### config.mk
export PLATFORM = asap7
export DESIGN_NAME = vram_arbiter
export DESIGN_NICKNAME = d
export VERILOG_FILES = /design/src/rtl/vram_arb_pkg.sv /design/src/rtl/nt_mirror_map.sv /design/src/rtl/vram_arbiter.sv
export SDC_FILE = /design/constraint.sdc
export NUM_CORES = 1
export LEC_CHECK = 0
export BUFFER_PORTS_ARGS = -buffer_cell BUFx2_ASAP7_75t_R
export CORE_AREA = 1 1 6 6.2
export CORNER = TC
export DETAILED_ROUTE_END_ITERATION = 12
export DIE_AREA = 0 0 7 7.2
export HOLD_SLACK_MARGIN = 3.0
export MAX_ROUTING_LAYER = M5
export PLACE_DENSITY_LB_ADDON = 0.05
export SETUP_SLACK_MARGIN = 2.0
export SYNTH_ARGS = -nofsm -noshare
export SYNTH_HDL_FRONTEND = slang
export SYNTH_SLANG_ARGS = --single-unit
export TNS_END_PERCENT = 10
### constraint.sdc
# times in ps, capacitances in fF
create_clock -name clk -period 210 [get_ports clk]
set_input_delay 42 -clock clk [delete_from_list [all_inputs] [get_ports clk]]
set_output_delay 42 -clock clk [all_outputs]
set_load 1 [all_outputs]
### src/rtl/vram_arb_pkg.sv
`default_nettype none
// ============================================================================
//  Module      : vram_arb_pkg
//  Description : Shared types and widths for the nametable VRAM arbiter.
//  Revision    : 1.0 - initial release
// ============================================================================
package vram_arb_pkg;

    localparam int VRAM_AW = 11;
    localparam int PPU_AW  = 14;

    // Cartridge nametable mirroring, encoded as the mirror_mode input bits.
    typedef enum logic [1:0] {
        MIR_HORIZ    = 2'b00,
        MIR_VERT     = 2'b01,
        MIR_SINGLE_A = 2'b10,
        MIR_SINGLE_B = 2'b11
    } mirror_e;

    // Which requester a granted read belongs to.
    typedef enum logic {
        OWN_REN = 1'b0,
        OWN_CPU = 1'b1
    } owner_e;

endpackage
`default_nettype wire

### src/rtl/nt_mirror_map.sv
`default_nettype none
// ============================================================================
//  Module      : nt_mirror_map
//  Description : Combinational PPU nametable address to 11-bit VRAM address
//                translation for the four cartridge mirroring modes.
//  Revision    : 1.0 - initial release
// ============================================================================
module nt_mirror_map
    import vram_arb_pkg::*;
(
    input  logic [PPU_AW-1:0]  ppu_addr,
    input  mirror_e            mode,
    output logic [VRAM_AW-1:0] vram_addr
);

    logic [1:0] w_table;
    logic       w_bank;
    logic       w_unused_hi;

    // Logical nametable 0..3; bits 13:12 only distinguish the $3000 mirror.
    assign w_table     = ppu_addr[11:10];
    assign w_unused_hi = ^ppu_addr[13:12];

    // Select the physical 1 KiB bank for the logical nametable.
    always_comb begin
        w_bank = 1'b0;
        case (mode)
            MIR_HORIZ:    w_bank = w_table[1];
            MIR_VERT:     w_bank = w_table[0];
            MIR_SINGLE_A: w_bank = 1'b0;
            MIR_SINGLE_B: w_bank = 1'b1;
            default:      w_bank = 1'b0;
        endcase
    end

    assign vram_addr = {w_bank, ppu_addr[9:0]};

endmodule
`default_nettype wire

### src/rtl/vram_arbiter.sv
`default_nettype none
// ============================================================================
//  Module      : vram_arbiter
//  Description : Single-port nametable VRAM arbiter between PPU render fetches
//                and CPU PPUDATA accesses, with mirroring address translation
//                and one-cycle read return. Render has priority; defining
//                VRAM_ARB_STARVE_GUARD_EN adds a counter that forces the CPU
//                in after STARVE_LIMIT consecutive blocking render grants.
//  Revision    : 1.0 - initial release
// ============================================================================
module vram_arbiter
    import vram_arb_pkg::*;
#(
    parameter int unsigned STARVE_LIMIT = 8
) (
    input  logic               clk,
    input  logic               rst,
    input  logic [1:0]         mirror_mode,
    input  logic               ren_req,
    input  logic [PPU_AW-1:0]  ren_addr,
    output logic               ren_gnt,
    output logic               ren_rvalid,
    output logic [7:0]         ren_rdata,
    input  logic               cpu_req,
    input  logic               cpu_we,
    input  logic [PPU_AW-1:0]  cpu_addr,
    input  logic [7:0]         cpu_wdata,
    output logic               cpu_gnt,
    output logic               cpu_rvalid,
    output logic [7:0]         cpu_rdata,
    output logic [VRAM_AW-1:0] vram_addr,
    output logic               vram_we,
    output logic [7:0]         vram_wdata,
    input  logic [7:0]         vram_rdata
);

    logic               w_force_cpu;
    logic               w_cpu_win;
    logic               w_ren_win;
    logic               w_any_win;
    logic [PPU_AW-1:0]  w_win_addr;
    logic [VRAM_AW-1:0] w_map_addr;
    logic               w_rd_valid;
    logic               r_rd_valid;
    owner_e             r_rd_owner;

`ifdef VRAM_ARB_STARVE_GUARD_EN
    localparam logic [7:0] c_limit = 8'(STARVE_LIMIT);

    logic [7:0] r_starve_cnt;

    assign w_force_cpu = cpu_req && (r_starve_cnt == c_limit);

    // Count render grants that block a waiting CPU; clear once it gets in or stops asking.
    always_ff @(posedge clk) begin
        if (rst) begin
            r_starve_cnt <= 8'd0;
        end else if (!cpu_req || w_cpu_win) begin
            r_starve_cnt <= 8'd0;
        end else if (w_ren_win) begin
            r_starve_cnt <= r_starve_cnt + 8'd1;
        end
    end
`else
    logic [7:0] w_unused_limit;

    assign w_unused_limit = 8'(STARVE_LIMIT);
    assign w_force_cpu    = 1'b0;
`endif

    // No grants at all while reset is held.
    assign w_cpu_win  = !rst && cpu_req && (!ren_req || w_force_cpu);
    assign w_ren_win  = !rst && ren_req && !w_cpu_win;
    assign w_any_win  = w_cpu_win || w_ren_win;
    assign w_win_addr = w_cpu_win ? cpu_addr : ren_addr;

    assign ren_gnt = w_ren_win;
    assign cpu_gnt = w_cpu_win;

    nt_mirror_map u_map (
        .ppu_addr  (w_win_addr),
        .mode      (mirror_e'(mirror_mode)),
        .vram_addr (w_map_addr)
    );

    assign vram_addr  = w_any_win ? w_map_addr : '0;
    assign vram_we    = w_cpu_win && cpu_we;
    assign vram_wdata = w_cpu_win ? cpu_wdata : 8'h00;

    // Remember who owns the read in flight so the returning byte is routed back.
    always_ff @(posedge clk) begin
        if (rst) begin
            r_rd_valid <= 1'b0;
            r_rd_owner <= OWN_REN;
        end else begin
            r_rd_valid <= w_ren_win || (w_cpu_win && !cpu_we);
            r_rd_owner <= w_cpu_win ? OWN_CPU : OWN_REN;
        end
    end

    // Reset in the return cycle drops the result.
    assign w_rd_valid = r_rd_valid && !rst;
    assign ren_rvalid = w_rd_valid && (r_rd_owner == OWN_REN);
    assign cpu_rvalid = w_rd_valid && (r_rd_owner == OWN_CPU);
    assign ren_rdata  = ren_rvalid ? vram_rdata : 8'h00;
    assign cpu_rdata  = cpu_rvalid ? vram_rdata : 8'h00;

endmodule
`default_nettype wire

### asap7_excerpts/config.mk
# Excerpt of asap7/config.mk
# The design's config.mk overrides what is set with ?=.
export DONT_USE_CELLS          = *x1p*_ASAP7* *xp*_ASAP7*
export DONT_USE_CELLS          += SDF* ICG*
export PLACE_DENSITY ?= 0.60
export MIN_ROUTING_LAYER       ?= M2
export MIN_CLK_ROUTING_LAYER   ?= M4
export MAX_ROUTING_LAYER       ?= M7
### asap7_excerpts/tech.lef
# Excerpt of asap7/lef/asap7_tech_1x_201209.lef
LAYER M2
  TYPE ROUTING ;
  DIRECTION HORIZONTAL ;
  WIDTH 0.018 ;
  PITCH 0.045 0.036 ;
END M2
LAYER M3
  TYPE ROUTING ;
  DIRECTION VERTICAL ;
  PITCH 0.036 ;
  WIDTH 0.018 ;
END M3
LAYER M4
  TYPE ROUTING ;
  DIRECTION HORIZONTAL ;
  PITCH 0.048 ;
  WIDTH 0.024 ;
END M4
LAYER M5
  TYPE ROUTING ;
  DIRECTION VERTICAL ;
  PITCH 0.048 ;
  WIDTH 0.024 ;
END M5
LAYER M6
  TYPE ROUTING ;
  DIRECTION HORIZONTAL ;
  PITCH 0.064 ;
  WIDTH 0.032 ;
END M6
LAYER M7
  TYPE ROUTING ;
  DIRECTION VERTICAL ;
  PITCH 0.064 ;
  WIDTH 0.032 ;
  TYPE ROUTING ;
  DIRECTION VERTICAL ;
END M7
# Excerpt of asap7/lef/asap7sc7p5t_28_R_1x_220121a.lef
SITE asap7sc7p5t
  CLASS CORE ;
  SIZE 0.054 BY 0.270 ;
END asap7sc7p5t
### asap7_excerpts/setRC.tcl
# Excerpt of asap7/setRC.tcl
# kohm/um and fF/um, for estimates until the routed wires are extracted.
set_layer_rc -layer M2 -resistance 4.62311E-02 -capacitance 1.84542E-01
set_layer_rc -layer M3 -resistance 3.63251E-02 -capacitance 1.53955E-01
set_layer_rc -layer M4 -resistance 2.03083E-02 -capacitance 1.89434E-01
set_layer_rc -layer M5 -resistance 1.93005E-02 -capacitance 1.71593E-01
set_layer_rc -layer M6 -resistance 1.18619E-02 -capacitance 1.76146E-01
set_layer_rc -layer M7 -resistance 1.25311E-02 -capacitance 1.47030E-01
set_wire_rc -signal -resistance 3.23151E-02 -capacitance 1.73323E-01
set_wire_rc -clock -resistance 5.13971E-02 -capacitance 1.44549E-01
### asap7_excerpts/cells.lib
/* An excerpt, not the whole library; the values are those that the flow read. It holds, for a
   selection of cell families, the type with the most instances after synthesis. Some cells of the
   worst setup path after layout are included. Some of that path's arcs have their delay table, with
   only the index points near the path's slews and loads. Further tables are examples, with their
   first few index points only. Units and nominal conditions, the same in each file, are given once.
   Other cells, attributes and tables are omitted. */
/* asap7/lib/NLDM/asap7sc7p5t_AO_RVT_TT_nldm_211120.lib.gz */
library (asap7sc7p5t_AO_RVT_TT_nldm_211120) {
  delay_model : table_lookup;
  capacitive_load_unit (1,ff);
  leakage_power_unit : "1pW";
  time_unit : "1ps";
  voltage_unit : "1V";
  nom_temperature : 25;
  nom_voltage : 0.7;
  operating_conditions (PVT_0P7V_25C) {
    process : 1;
    temperature : 25;
    voltage : 0.7;
  }
  power_lut_template (power_template_7x7_x1) {
    variable_1 : input_transition_time;
    variable_2 : total_output_net_capacitance;
  }
  cell (AO22x1_ASAP7_75t_R) {
    area : 0.13122;
    leakage_power () {
      value : 109.675;
    }
    pin (Y) {
      direction : output;
      function : "(A1 * A2) + (B1 * B2)";
      max_capacitance : 46.08;
      internal_power () {
        related_pin : "B2";
        when : "(!A1 * !A2 * B1)";
        rise_power (power_template_7x7_x1) {
          index_1 ("5, 10");
          index_2 ("0.72, 1.44");
          values ( \
            "0.103749, 0.108001", \
            "0.10092, 0.104738" \
          );
        }
      }
    }
    pin (A1) {
      direction : input;
      capacitance : 0.373286;
      rise_capacitance : 0.373286;
      fall_capacitance : 0.372736;
    }
    pin (A2) {
      direction : input;
      capacitance : 0.408576;
      rise_capacitance : 0.404259;
      fall_capacitance : 0.408576;
    }
    pin (B1) {
      direction : input;
      capacitance : 0.396932;
      rise_capacitance : 0.396932;
      fall_capacitance : 0.391589;
    }
    pin (B2) {
      direction : input;
      capacitance : 0.423442;
      rise_capacitance : 0.423442;
      fall_capacitance : 0.423239;
    }
  }
}
/* asap7/lib/NLDM/asap7sc7p5t_INVBUF_RVT_TT_nldm_220122.lib.gz */
library (asap7sc7p5t_INVBUF_RVT_TT_nldm_211120) {
  lu_table_template (delay_template_7x7_x1) {
    variable_1 : input_net_transition;
    variable_2 : total_output_net_capacitance;
  }
  cell (BUFx2_ASAP7_75t_R) {
    area : 0.0729;
    pin (Y) {
      direction : output;
      function : "A";
      max_capacitance : 92.16;
      timing () {
        related_pin : "A";
        timing_sense : positive_unate;
        timing_type : combinational;
        cell_rise (delay_template_7x7_x1) {
          index_1 ("5, 10");
          index_2 ("1.44, 2.88, 5.76");
          values ( \
            "17.1391, 20.4947, 26.5415", \
            "18.9382, 22.2233, 28.3809" \
          );
        }
      }
    }
    pin (A) {
      direction : input;
      capacitance : 0.534279;
      rise_capacitance : 0.534279;
      fall_capacitance : 0.53423;
    }
  }
  cell (INVx1_ASAP7_75t_R) {
    area : 0.04374;
    leakage_power () {
      value : 51.1588;
    }
    pin (Y) {
      direction : output;
      function : "!A";
      max_capacitance : 46.08;
    }
    pin (A) {
      direction : input;
      capacitance : 0.619928;
      rise_capacitance : 0.619928;
      fall_capacitance : 0.619647;
    }
  }
  cell (INVx2_ASAP7_75t_R) {
    area : 0.05832;
    pin (Y) {
      direction : output;
      function : "!A";
      max_capacitance : 92.16;
      timing () {
        related_pin : "A";
        timing_sense : negative_unate;
        timing_type : combinational;
        cell_rise (delay_template_7x7_x1) {
          index_1 ("20, 40, 80");
          index_2 ("2.88, 5.76");
          values ( \
            "14.8192, 20.7805", \
            "20.0835, 27.8112", \
            "27.2426, 38.1003" \
          );
        }
      }
    }
    pin (A) {
      direction : input;
      capacitance : 1.19281;
      rise_capacitance : 1.19281;
      fall_capacitance : 1.19161;
    }
  }
}
/* asap7/lib/NLDM/asap7sc7p5t_SEQ_RVT_TT_nldm_220123.lib */
library (asap7sc7p5t_SEQ_RVT_TT_nldm_220123) {
  lu_table_template (delay_template_7x7) {
    variable_1 : input_net_transition;
    variable_2 : total_output_net_capacitance;
  }
  cell (DFFHQNx1_ASAP7_75t_R) {
    area : 0.2916;
    pin (QN) {
      direction : output;
      function : "IQN";
      max_capacitance : 46.08;
      timing () {
        related_pin : "CLK";
        timing_sense : non_unate;
        timing_type : rising_edge;
        cell_fall (delay_template_7x7) {
          index_1 ("5, 10");
          index_2 ("0.72, 1.44");
          values ( \
            "45.3965, 50.6291", \
            "47.1353, 52.3665" \
          );
        }
      }
    }
    pin (CLK) {
      direction : input;
      capacitance : 0.474736;
      rise_capacitance : 0.474467;
      fall_capacitance : 0.474736;
    }
    pin (D) {
      direction : input;
      capacitance : 0.558822;
      rise_capacitance : 0.558822;
      fall_capacitance : 0.555706;
    }
    ff (IQN,IQNN) {
      clocked_on : "CLK";
      next_state : "!D";
    }
  }
}
/* asap7/lib/NLDM/asap7sc7p5t_SIMPLE_RVT_TT_nldm_211120.lib.gz */
library (asap7sc7p5t_SIMPLE_RVT_TT_nldm_211120) {
  lu_table_template (delay_template_7x7_x1) {
    variable_1 : input_net_transition;
    variable_2 : total_output_net_capacitance;
  }
  power_lut_template (power_template_7x7_x1) {
    variable_1 : input_transition_time;
    variable_2 : total_output_net_capacitance;
  }
  cell (AND2x2_ASAP7_75t_R) {
    area : 0.08748;
    leakage_power () {
      value : 149.786;
    }
    pin (Y) {
      direction : output;
      function : "(A * B)";
      max_capacitance : 92.16;
      timing () {
        related_pin : "B";
        timing_sense : positive_unate;
        timing_type : combinational;
        cell_rise (delay_template_7x7_x1) {
          index_1 ("20, 40");
          index_2 ("1.44, 2.88");
          values ( \
            "24.0901, 27.6689", \
            "29.1856, 32.8519" \
          );
        }
      }
      internal_power () {
        related_pin : "B";
        rise_power (power_template_7x7_x1) {
          index_1 ("5, 10");
          index_2 ("1.44, 2.88");
          values ( \
            "0.175097, 0.183024", \
            "0.171715, 0.179555" \
          );
        }
      }
    }
    pin (A) {
      direction : input;
      capacitance : 0.483326;
      rise_capacitance : 0.483326;
      fall_capacitance : 0.470103;
    }
    pin (B) {
      direction : input;
      capacitance : 0.526322;
      rise_capacitance : 0.526025;
      fall_capacitance : 0.526322;
    }
  }
  cell (AND3x4_ASAP7_75t_R) {
    area : 0.20412;
    pin (Y) {
      direction : output;
      function : "(A * B * C)";
      max_capacitance : 184.32;
      timing () {
        related_pin : "B";
        timing_sense : positive_unate;
        timing_type : combinational;
        cell_rise (delay_template_7x7_x1) {
          index_1 ("5, 10, 20");
          index_2 ("2.88, 5.76, 11.52");
          values ( \
            "27.1181, 31.3445, 38.3602", \
            "28.5552, 32.7843, 39.8008", \
            "31.0746, 35.2876, 42.3055" \
          );
        }
      }
    }
    pin (A) {
      direction : input;
      capacitance : 0.994911;
      rise_capacitance : 0.993495;
      fall_capacitance : 0.994911;
    }
    pin (B) {
      direction : input;
      capacitance : 0.952843;
      rise_capacitance : 0.952843;
      fall_capacitance : 0.916372;
    }
    pin (C) {
      direction : input;
      capacitance : 0.984791;
      rise_capacitance : 0.984791;
      fall_capacitance : 0.947261;
    }
  }
}
## The excerpt's cells in the synthesized netlist

Cells by type:

| library cell | number | area (um^2) |
|---|---|---|
| AND2x2 | 37 | 3.237 |
| AO22x1 | 10 | 1.312 |
| INVx1 | 6 | 0.262 |
| DFFHQNx1 | 2 | 0.583 |
| BUFx2 | 2 | 0.146 |
| other types (11) | 18 | 1.895 |
| total | 75 | 7.436 |

## Worst setup path after layout, arc by arc

Loads are pin plus wire capacitance. Wire resistance can move a delay away from a plain table lookup.

- Path type: reg2out
- Clock arrival at the launching flip-flop: 32.5 ps

Arcs:

| library cell | arc | edge in and out | wire delay to the input (ps) | input slew (ps) | load (fF) | cell delay (ps) | arrival at the output (ps) |
|---|---|---|---|---|---|---|---|
| DFFHQNx1 | CLK to QN | rise to fall | 0.0 | 6.9 | 1.23 | 49.7 | 82.2 |
| INVx2 | A to Y | fall to rise | 0.1 | 23.0 | 3.27 | 16.4 | 98.7 |
| AND3x4 | B to Y | rise to rise | 0.2 | 19.8 | 5.57 | 34.6 | 133.5 |
| AND2x2 | B to Y | rise to rise | 0.8 | 21.4 | 0.68 | 22.6 | 156.9 |
| BUFx2 | A to Y | rise to rise | 0.1 | 8.6 | 1.18 | 17.8 | 174.8 |

- Data arrival time: 174.9 ps
- Data required time: 168.0 ps
- Path slack: -6.9 ps

==> metrics <==
first-pass GRT wire length 443 um; post-DR vias/cell 5.105; worst supply voltage drop on vdd 1.993 mV; leakage power 16.61 nW; H-tree levels 1; First DRT Iteration DRCs 8; stages on the worst setup path 4; status finished with violations; Comb pwr share 0.598; largest net degree at the start of global routing 13; number of cell rows 18; critical path launch point type flop; Max-cap violations 0; Mean Syn Cell Area 0.09915 um^2; largest fanout on the critical path 9; Antenna Diode Count 0; DRC errors left 0; sequential-to-total area share from yosys stat 0.07843; sequential share of power 0.151; DR WL/cell 1.435 um; post-synth cell types 16; final HPWL from detailed placement 253.2 um; Die Span Y 7.200 um; detailed-route via count 1021; clock network power share 0.250; area overhead of the layout relative to synthesis 110.8%; arrival time of data at the critical path endpoint 175 ps; endpoint type of the worst setup path output port; setup ws final -6.853 ps; Critical Path, Cell by Cell INVx2 > AND3x4 > AND2x2 > BUFx2; Synth Net Count 126; net switching power figure 0.02476 mW; Tightest Pin Transition 32.73 ps; peak per-stage delay on the critical path 50 ps; final clock period utilization by the worst path 1.033; Min-Delay Startpoint cpu_req; GRT Resource Usage Total 0.08851; area of the mapped netlist 7.436 um^2; classification of the worst setup path flop to output port; worst min path class input pin to flop; Worst Path Buf+Inv 2; root buffer cell BUFx2; first-pass iteration count of the detailed router 2; final cell area excluding filler cells 15.67 um^2; maximum achievable frequency 4.611 GHz; switching part of the total 0.3016; clock buffer depth 2; overall die area 50.40 um^2; Port Buffers 86; number of antenna-violating nets in the routed design 0; minimum hold slack 28.81 ps; Internal Dissipation 0.05731 mW; endpoint with the worst hold slack r_rd_owner$_SDFF_PP0_; cell with the biggest individual delay on the critical path DFFHQNx1; Routed WL 287 um; effective utilization at floorplan 0.3080; shortest period the worst path allows 216.9 ps; number of global-route vias before repair 1095; required time worst endpoint 168 ps; filler cell count in the final layout 155; TritonCTS Sinks 2; number of buffers inserted during clock tree synthesis 3; total setup violations reported at the end of the flow 16; number of synthesized register bits 2; violated checks negative setup slack; final-report hold violation count 0; total grt overflow 0; width of the die 7 um; unrepaired setup endpoints after global routing yes; Placement Setup Slack -10.03 ps; share of post-route cells with drive strength above 1 0.8780; power per unit of standard cell area 5238 mW/mm^2; routability-driven placement congestion ratio 0.5337; # IOs 91; final slew viol count 0; Slew HR 0.8977; kind of cell with the highest combined delay on the critical path simple AND/OR/NAND/NOR gates; clock transition at the registers of the reported paths 8 ps; count of cells along the worst hold path 2; synthesized netlist cell count 75; core area 24.14 um^2; total cell area at the placement stage 14.55 um^2; CTS tree done; Post-layout nets 217; total of warnings raised by yosys 1
[cells in the final DEF, fill, tap and decap left out, drive strengths merged]
cell type / Yosys / layout
OR4: 1 / 1
INV: 8 / 8
NAND2: 2 / 2
AO22: 10 / 10
DFFHQN: 2 / 2
OAI21: 1 / 1
AND2: 37 / 37
OR5: 1 / 1
OA221: 1 / 1
BUF: 5 / 93
OA21: 3 / 3
AND3: 4 / 5
[cells in the mapped netlist (all sizes together)]
| library cell | n | area share |
|---|---|---|
| OAI21 | 1 | 0.016 |
| OA221 | 1 | 0.031 |
| NAND2 | 2 | 0.024 |
| OA21 | 3 | 0.041 |
| AO22 | 10 | 0.18 |
| DFFHQN | 2 | 0.078 |
| INV | 8 | 0.055 |
| OR5 | 1 | 0.018 |
| AND3 | 4 | 0.049 |
| AND2 | 37 | 0.44 |
| BUF | 5 | 0.063 |
| OR4 | 1 | 0.014 |
[layout make-up]
type	instances	area, um^2	area share
timing repair buffer	90	6.853	0.4372
clock buffer	3	0.2187	0.01395
inverter	8	0.4520	0.02884
sequential	2	0.5832	0.03721
multi-input combinational	61	6.517	0.4158
tap	36	1.050	0.06698
[metrics by stage]
stage	util	instances	setup TNS [ps]	total power [mW]
after detailed placement	0.6027	195	-120.5	0.05879
final	0.6492	200	-94.90	0.08209
after CTS	0.6389	199	-90.77	0.08239
after global placement	0.6027	195	-79.70	0.05795
after floorplan	-	75	0	0.03374
after global routing	0.6492	200	-194.2	0.08611
[repair_timing]
action                                  4_1_cts  5_1_grt
gates resized for setup                      16        4
setup buffers                                 1        0
pin swaps                                     3        0
gates cloned                                  0        1
endpoints found under the setup margin       38       19
hold buffers                                  0        0
[how the worst max path moves through the flow]
stage                                     start       endpoint  slack (ps)
after CTS                 r_rd_owner$_SDFF_PP0_   cpu_rdata[4]          -8
after floorplan                    cpu_addr[11]  vram_addr[10]          34
final                     r_rd_valid$_SDFF_PP0_   ren_rdata[3]          -7
after global routing      r_rd_owner$_SDFF_PP0_   cpu_rdata[1]         -14
after detailed placement                cpu_req  vram_addr[10]         -10
after global placement                  cpu_req  vram_addr[10]          -8
[cell families after synthesis]
kind of cell           count (synthesis)  share of synthesized area
and+or+nand+nor                       45                     0.5392
DFF                                    2                    0.07843
buffers and inverters                 13                     0.1176
AOI/OAI and AO/OA                     15                     0.2647
[layer usage]
layer | part of all wire | up-vias | track usage | wire length, um
M1 | - | 428 | - | -
M2 | 0.36 | 454 | 0.1268 | 102
M3 | 0.39 | 94 | 0.1175 | 113
M4 | 0.11 | 45 | 0.04016 | 31
M5 | 0.14 | 0 | 0.05512 | 40
M6 | 0 | 0 | - | 0
M7 | 0 | - | - | 0
[power by group through the flow]
stage / logic, mW / registers (mW) / clock network [mW]
floorplan: 0.0213 / 0.0124 / 0
global placement: 0.0455 / 0.0124 / 0
detailed placement: 0.0464 / 0.0124 / 0
CTS: 0.0491 / 0.0124 / 0.0209
global route: 0.0515 / 0.0124 / 0.0222
finish: 0.0491 / 0.0124 / 0.0206
[flip-flops by register name, indices dropped and copies added, names as in the netlist]
| signal | flops |
|---|---|
| r_rd_owner | 1 |
| r_rd_valid | 1 |
Power figures use the tool's default switching activity.
